### config.mk
export PLATFORM = ihp-sg13g2
export DESIGN_NAME = ascon_p_engine
export DESIGN_NICKNAME = d
export VERILOG_FILES = /design/src/rtl/ascon_pkg.sv /design/src/rtl/ascon_round.sv /design/src/rtl/ascon_p_engine.sv
export SDC_FILE = /design/constraint.sdc
export NUM_CORES = 2
export LEC_CHECK = 0
export ABC_CLOCK_PERIOD_IN_PS = 2220
export BUFFER_PORTS_ARGS = -buffer_cell sg13g2_buf_2
export CAP_MARGIN = 20
export CORE_ASPECT_RATIO = 0.7
export CORE_MARGIN = 20
export CORE_UTILIZATION = 30
export CTS_CLUSTER_DIAMETER = 100
export DETAILED_ROUTE_END_ITERATION = 10
export PLACE_DENSITY_LB_ADDON = 0.2
export SYNTH_ARGS = -nofsm -noshare
export SYNTH_HDL_FRONTEND = slang
export SYNTH_HIERARCHICAL = 1
export SYNTH_SLANG_ARGS = --single-unit
### constraint.sdc
create_clock -name clk -period 2.22 [get_ports clk]
set_input_delay 0.444 -clock clk [delete_from_list [all_inputs] [get_ports clk]]
set_output_delay 0.444 -clock clk [all_outputs]
set_load 0.02 [all_outputs]
### src/rtl/ascon_pkg.sv
// Shared constants, types and helpers for the sequenced Ascon permutation engine.
package ascon_pkg;
   localparam int LANE_W    = 64;
   localparam int NUM_LANES = 5;
   localparam int STATE_W   = NUM_LANES * LANE_W;
   localparam int NUM_RND   = 12;

   localparam logic [3:0] RND_12 = 4'd12;
   localparam logic [3:0] RND_8  = 4'd8;
   localparam logic [3:0] RND_6  = 4'd6;

   typedef enum logic [1:0] {IDLE, RUN, DONE} fsm_t;

   // x0 occupies the MSBs of the flat state vector
   typedef struct packed {
      logic [LANE_W-1:0] x0;
      logic [LANE_W-1:0] x1;
      logic [LANE_W-1:0] x2;
      logic [LANE_W-1:0] x3;
      logic [LANE_W-1:0] x4;
   } ascon_state_t;

   function automatic int lane_lo(input int k);
      return STATE_W - LANE_W * (k + 1);
   endfunction

   function automatic logic [LANE_W-1:0] rc(input logic [3:0] i);
      return {56'h0, 4'hF - i, i};
   endfunction

   function automatic logic [LANE_W-1:0] ror(input logic [LANE_W-1:0] v, input int unsigned n);
      return (v >> n) | (v << (LANE_W - n));
   endfunction
endpackage

### src/rtl/ascon_round.sv
// One combinational Ascon round: constant addition, bitsliced S-box, linear diffusion.
module ascon_round
   import ascon_pkg::*;
(
   input  logic [3:0]         idx,
   input  logic [STATE_W-1:0] s_in,
   output logic [STATE_W-1:0] s_out
);
   ascon_state_t a, b, c;
   logic [LANE_W-1:0] t0, t1, t2, t3, t4;

   always_comb begin
      a    = s_in;
      a.x2 = a.x2 ^ rc(idx);

      b    = a;
      b.x0 = b.x0 ^ b.x4;
      b.x4 = b.x4 ^ b.x3;
      b.x2 = b.x2 ^ b.x1;
      t0   = ~b.x0 & b.x1;
      t1   = ~b.x1 & b.x2;
      t2   = ~b.x2 & b.x3;
      t3   = ~b.x3 & b.x4;
      t4   = ~b.x4 & b.x0;
      b.x0 = b.x0 ^ t1;
      b.x1 = b.x1 ^ t2;
      b.x2 = b.x2 ^ t3;
      b.x3 = b.x3 ^ t4;
      b.x4 = b.x4 ^ t0;
      b.x1 = b.x1 ^ b.x0;
      b.x0 = b.x0 ^ b.x4;
      b.x3 = b.x3 ^ b.x2;
      b.x2 = ~b.x2;

      c.x0 = b.x0 ^ ror(b.x0, 19) ^ ror(b.x0, 28);
      c.x1 = b.x1 ^ ror(b.x1, 61) ^ ror(b.x1, 39);
      c.x2 = b.x2 ^ ror(b.x2, 1)  ^ ror(b.x2, 6);
      c.x3 = b.x3 ^ ror(b.x3, 10) ^ ror(b.x3, 17);
      c.x4 = b.x4 ^ ror(b.x4, 7)  ^ ror(b.x4, 41);
      s_out = c;
   end
endmodule

### src/rtl/ascon_p_engine.sv
// Multi-cycle Ascon p^a engine with valid/ready in and out; UNROLL rounds per clock.
module ascon_p_engine
   import ascon_pkg::*;
#(
   parameter int BW     = 64,
   parameter int UNROLL = 1
) (
   input  logic            clk,
   input  logic            rstn,
   input  logic            in_valid,
   output logic            in_ready,
   input  logic [5*BW-1:0] in_state,
   input  logic [3:0]      in_rounds,
   output logic            out_valid,
   input  logic            out_ready,
   output logic [5*BW-1:0] out_state,
   output logic            busy,
   output logic            err
);
   fsm_t                        fsm;
   logic [STATE_W-1:0]          st_q;
   logic [3:0]                  idx_q;
   logic [UNROLL:0][STATE_W-1:0] chain;
   logic                        rdy, acc, legal;
   logic [3:0]                  start;
   logic [4:0]                  nxt_idx;

   assign legal   = in_rounds inside {RND_12, RND_8, RND_6};
   assign start   = legal ? (4'd12 - in_rounds) : 4'd0;
   assign nxt_idx = {1'b0, idx_q} + 5'(UNROLL);

   // A finishing result and a new request can trade places in the same cycle
   assign rdy       = (fsm == IDLE) | ((fsm == DONE) & out_ready);
   assign acc       = in_valid & rdy;
   assign in_ready  = rstn & rdy;
   assign out_state = st_q;

   assign chain[0] = st_q;
   for (genvar g = 0; g < UNROLL; g++) begin : g_rnd
      ascon_round u_round (
         .idx   (idx_q + 4'(g)),
         .s_in  (chain[g]),
         .s_out (chain[g+1])
      );
   end

   always_ff @(posedge clk or negedge rstn) begin
      if (!rstn) begin
         fsm       <= IDLE;
         st_q      <= '0;
         idx_q     <= '0;
         out_valid <= 1'b0;
         busy      <= 1'b0;
         err       <= 1'b0;
      end else begin
         err <= 1'b0;
         unique case (fsm)
            IDLE, DONE: begin
               if (acc) begin
                  st_q      <= in_state;
                  idx_q     <= start;
                  err       <= ~legal;
                  fsm       <= RUN;
                  out_valid <= 1'b0;
                  busy      <= 1'b1;
               end else if ((fsm == DONE) && out_ready) begin
                  fsm       <= IDLE;
                  out_valid <= 1'b0;
               end
            end
            RUN: begin
               st_q  <= chain[UNROLL];
               idx_q <= nxt_idx[3:0];
               if (nxt_idx >= 5'(NUM_RND)) begin
                  fsm       <= DONE;
                  out_valid <= 1'b1;
                  busy      <= 1'b0;
               end
            end
            default: fsm <= IDLE;
         endcase
      end
   end
endmodule

==> impl_metrics.env <==
export IMPL_max_stage_delay_ns=0.49
export IMPL_maxSlewViolCount=0
export IMPL_cts_resized=0
export IMPL_yosys_top_cells_area="dfrbpq_1, xnor2_1, mux2_1"
export IMPL_fp_row_count=96
export IMPL_cts_root_buffer="buf_16"
export IMPL_crit_buf_inv=0
export IMPL_ys_seq_area_frac=0.2775
export IMPL_initial_core_util=0.3046
export IMPL_ant_nets=0
export IMPL_worstPathRequired_ns=2.42
export IMPL_synthCells=3518
export IMPL_clk_pin_slew_worst_paths_ns=0.03
export IMPL_numPortBuffers=651
export IMPL_cp_max_fo=6
export IMPL_dr_wl_metal4_um=7039
export IMPL_design_core_area_um2=190700
export IMPL_clock_sinks=329
export IMPL_yosysTopAreaCell="dfrbpq_1"
export IMPL_cts_buffer_depth=3
export IMPL_reg2reg_from="out_state[302]"
export IMPL_drv_fanout=0
export IMPL_die_area_um2=231000
export IMPL_metal2_length_um=103500
export IMPL_avgSynthCellArea_um2=16.51
export IMPL_drt_initial_drc_count=1747
export IMPL_syn_to_final_growth_pct=7.393
export IMPL_die_height_um=408.2
export IMPL_period_needed_ns=2.106
export IMPL_fin_crit_sh=0.9486
export IMPL_relSlewSlack=0.7483
export IMPL_hpwl_um=203600
export IMPL_grt_max_degree=9
export IMPL_holdCritPathClass="flip-flop to flip-flop"
export IMPL_setup_violations=0
export IMPL_hold_ws_ns=0.2940
export IMPL_top_layer="Metal5"
export IMPL_cts_buffers=52
export IMPL_path_cells="nand2_1, o21ai_1, xnor2_1, xnor2_1, xnor2_1, mux2_1, mux2_1"
export IMPL_fillers=12530
export IMPL_slowest_stage="xnor2_1"
export IMPL_finalClockSkew_ns=0.01370
export IMPL_worstMarginPinSlew_ns=0.6310
export IMPL_yosys_warnings=4
export IMPL_crit_path_end_kind="flip-flop"
export IMPL_synth_nets=3846
export IMPL_grt_pass1_vias=25750
export IMPL_vias=25050
export IMPL_status="finished, final reports clean"
export IMPL_ctsHoldBuffers=0
export IMPL_route_metal3_wl_um=117500
export IMPL_fin_area_um2=62380
export IMPL_antenna_found_initial=0
export IMPL_layout_drive_gt1_share=0.1984
export IMPL_wl_per_cell_um=58.57
export IMPL_dr_pass1_iters=6
export IMPL_path_class="flip-flop to flip-flop"
export IMPL_final_core_util=0.3271
export IMPL_arrival_ns=2.31
export IMPL_tns_ns=0
export IMPL_well_tap_count=0
export IMPL_grtUsageTotal=0.1247
export IMPL_synth_distinct_cells=25
export IMPL_placedInstanceArea_um2=59740
export IMPL_viasPerCell=6.371
export IMPL_routed_wl_um=230200
export IMPL_drc=0
export IMPL_h_tree_depth=3
export IMPL_critPathTopFamily="XOR/XNOR gates"
export IMPL_synth_area_um2=58090
export IMPL_startpoint="out_state[302]"
export IMPL_diodes=0
export IMPL_insertion_delay_ns=0.32
export IMPL_grt_overflow=0
export IMPL_hold_start="busy"
export IMPL_die_w_um=565.9
export IMPL_post_cts_setup_buffer_count=0
export IMPL_synth_seq_cells=329
export IMPL_hold_violations=0
export IMPL_tritoncts="built"
export IMPL_gp_congestion=0.6110
export IMPL_nNetsFinal=4250
export IMPL_cp_common_cell="xnor2_1"
export IMPL_max_clock_freq_mhz=474.8
export IMPL_drv_cap=0
export IMPL_synth_top_area_frac=0.2775
export IMPL_grt_pass1_wl_um=290900
export IMPL_rsz0062_at_grt="false"
export IMPL_pin_count=652
export IMPL_cp_start_kind="flip-flop"
[cells by family after synthesis]
family          after synthesis  share of synthesized area
xor+xnor                   1162                     0.2904
mux                         647                     0.2021
compound gates              199                    0.03130
simple gates                470                    0.06909
flops                       329                     0.2775
buf+inv                     711                     0.1297
[worst register-to-register path, delay by kind of cell (launching register included)]
kind,cells,stage delay [ns]
compound gates,1,0.06
xor+xnor,3,1.27
flops,1,0.32
mux,2,0.25
simple gates,1,0.10
[synth_stat cells (all sizes together)]
cell / instances
xnor2: 988
buf: 706
mux2: 647
dfrbpq: 329
xor2: 174
nand2: 135
o21ai: 131
nor2b: 130
nor3: 120
a21oi: 65
and2: 59
nor2: 8
or2: 7
nand2b: 6
inv: 5
nand3: 3
a221oi: 2
a22oi: 1
and3: 1
nor4: 1
[layer usage]
layer	GRT usage	vias to the layer above
Metal4	0.002906	68
Metal5	0.003479	-
Metal1	-	12060
Metal2	0.2604	12170
Metal3	0.2334	753
[flip-flops by register name (all words and copies together) (netlist names)]
signal / flops
busy: 1
err: 1
fsm: 2
idx_q: 4
out_state: 320
out_valid: 1
[placed cells by master, fill, tap and decap left out, types with 2 or more instances in the layout]
master,instances
nor2b_1,129
and2_1,59
dfrbpq_1,329
xnor2_1,988
buf_16,57
inv_1,7
xor2_1,174
nor3_1,120
mux2_1,647
o21ai_1,131
buf_8,9
or2_1,7
buf_1,338
nor2_1,8
a221oi_1,2
inv_4,2
nand2b_1,6
nand3_1,3
buf_4,13
nand2_1,135
buf_2,697
a21oi_1,65
[stage by stage]
stage               setup slack, ns  instances
floorplan                    0.9033       3518
global placement             0.1491       3868
detailed placement           0.2254       3868
CTS                          0.2600       3931
global route                0.03077       3931
finish                       0.1140       3931
[cell type report]
cell class                      count  area, um2  area share
Multi-Input combinational cell   2478      34440      0.5520
Sequential cell                   329      16120      0.2584
Timing Repair Buffer             1056       9154      0.1467
Clock buffer                       58       2609     0.04182
Clock inverter                      5      39.92   0.0006399
Inverter                            5      27.22   0.0004363
[worst paths after layout]
path / endpoint / slack [ns] / cells past startpoint
worst max-delay path: out_state[46] / 0.11 / 7
worst max register to register: out_state[46] / 0.11 / 7
min in group asynchronous: out_valid / 0.59 / 2
max in group asynchronous: out_state[171] / 0.86 / 4
worst min register to register: busy / 0.29 / 2
worst min-delay path: busy / 0.29 / 2
Power is not shown: default switching activity piles up to over one toggle a cycle in this logic, so the estimate is an artifact.
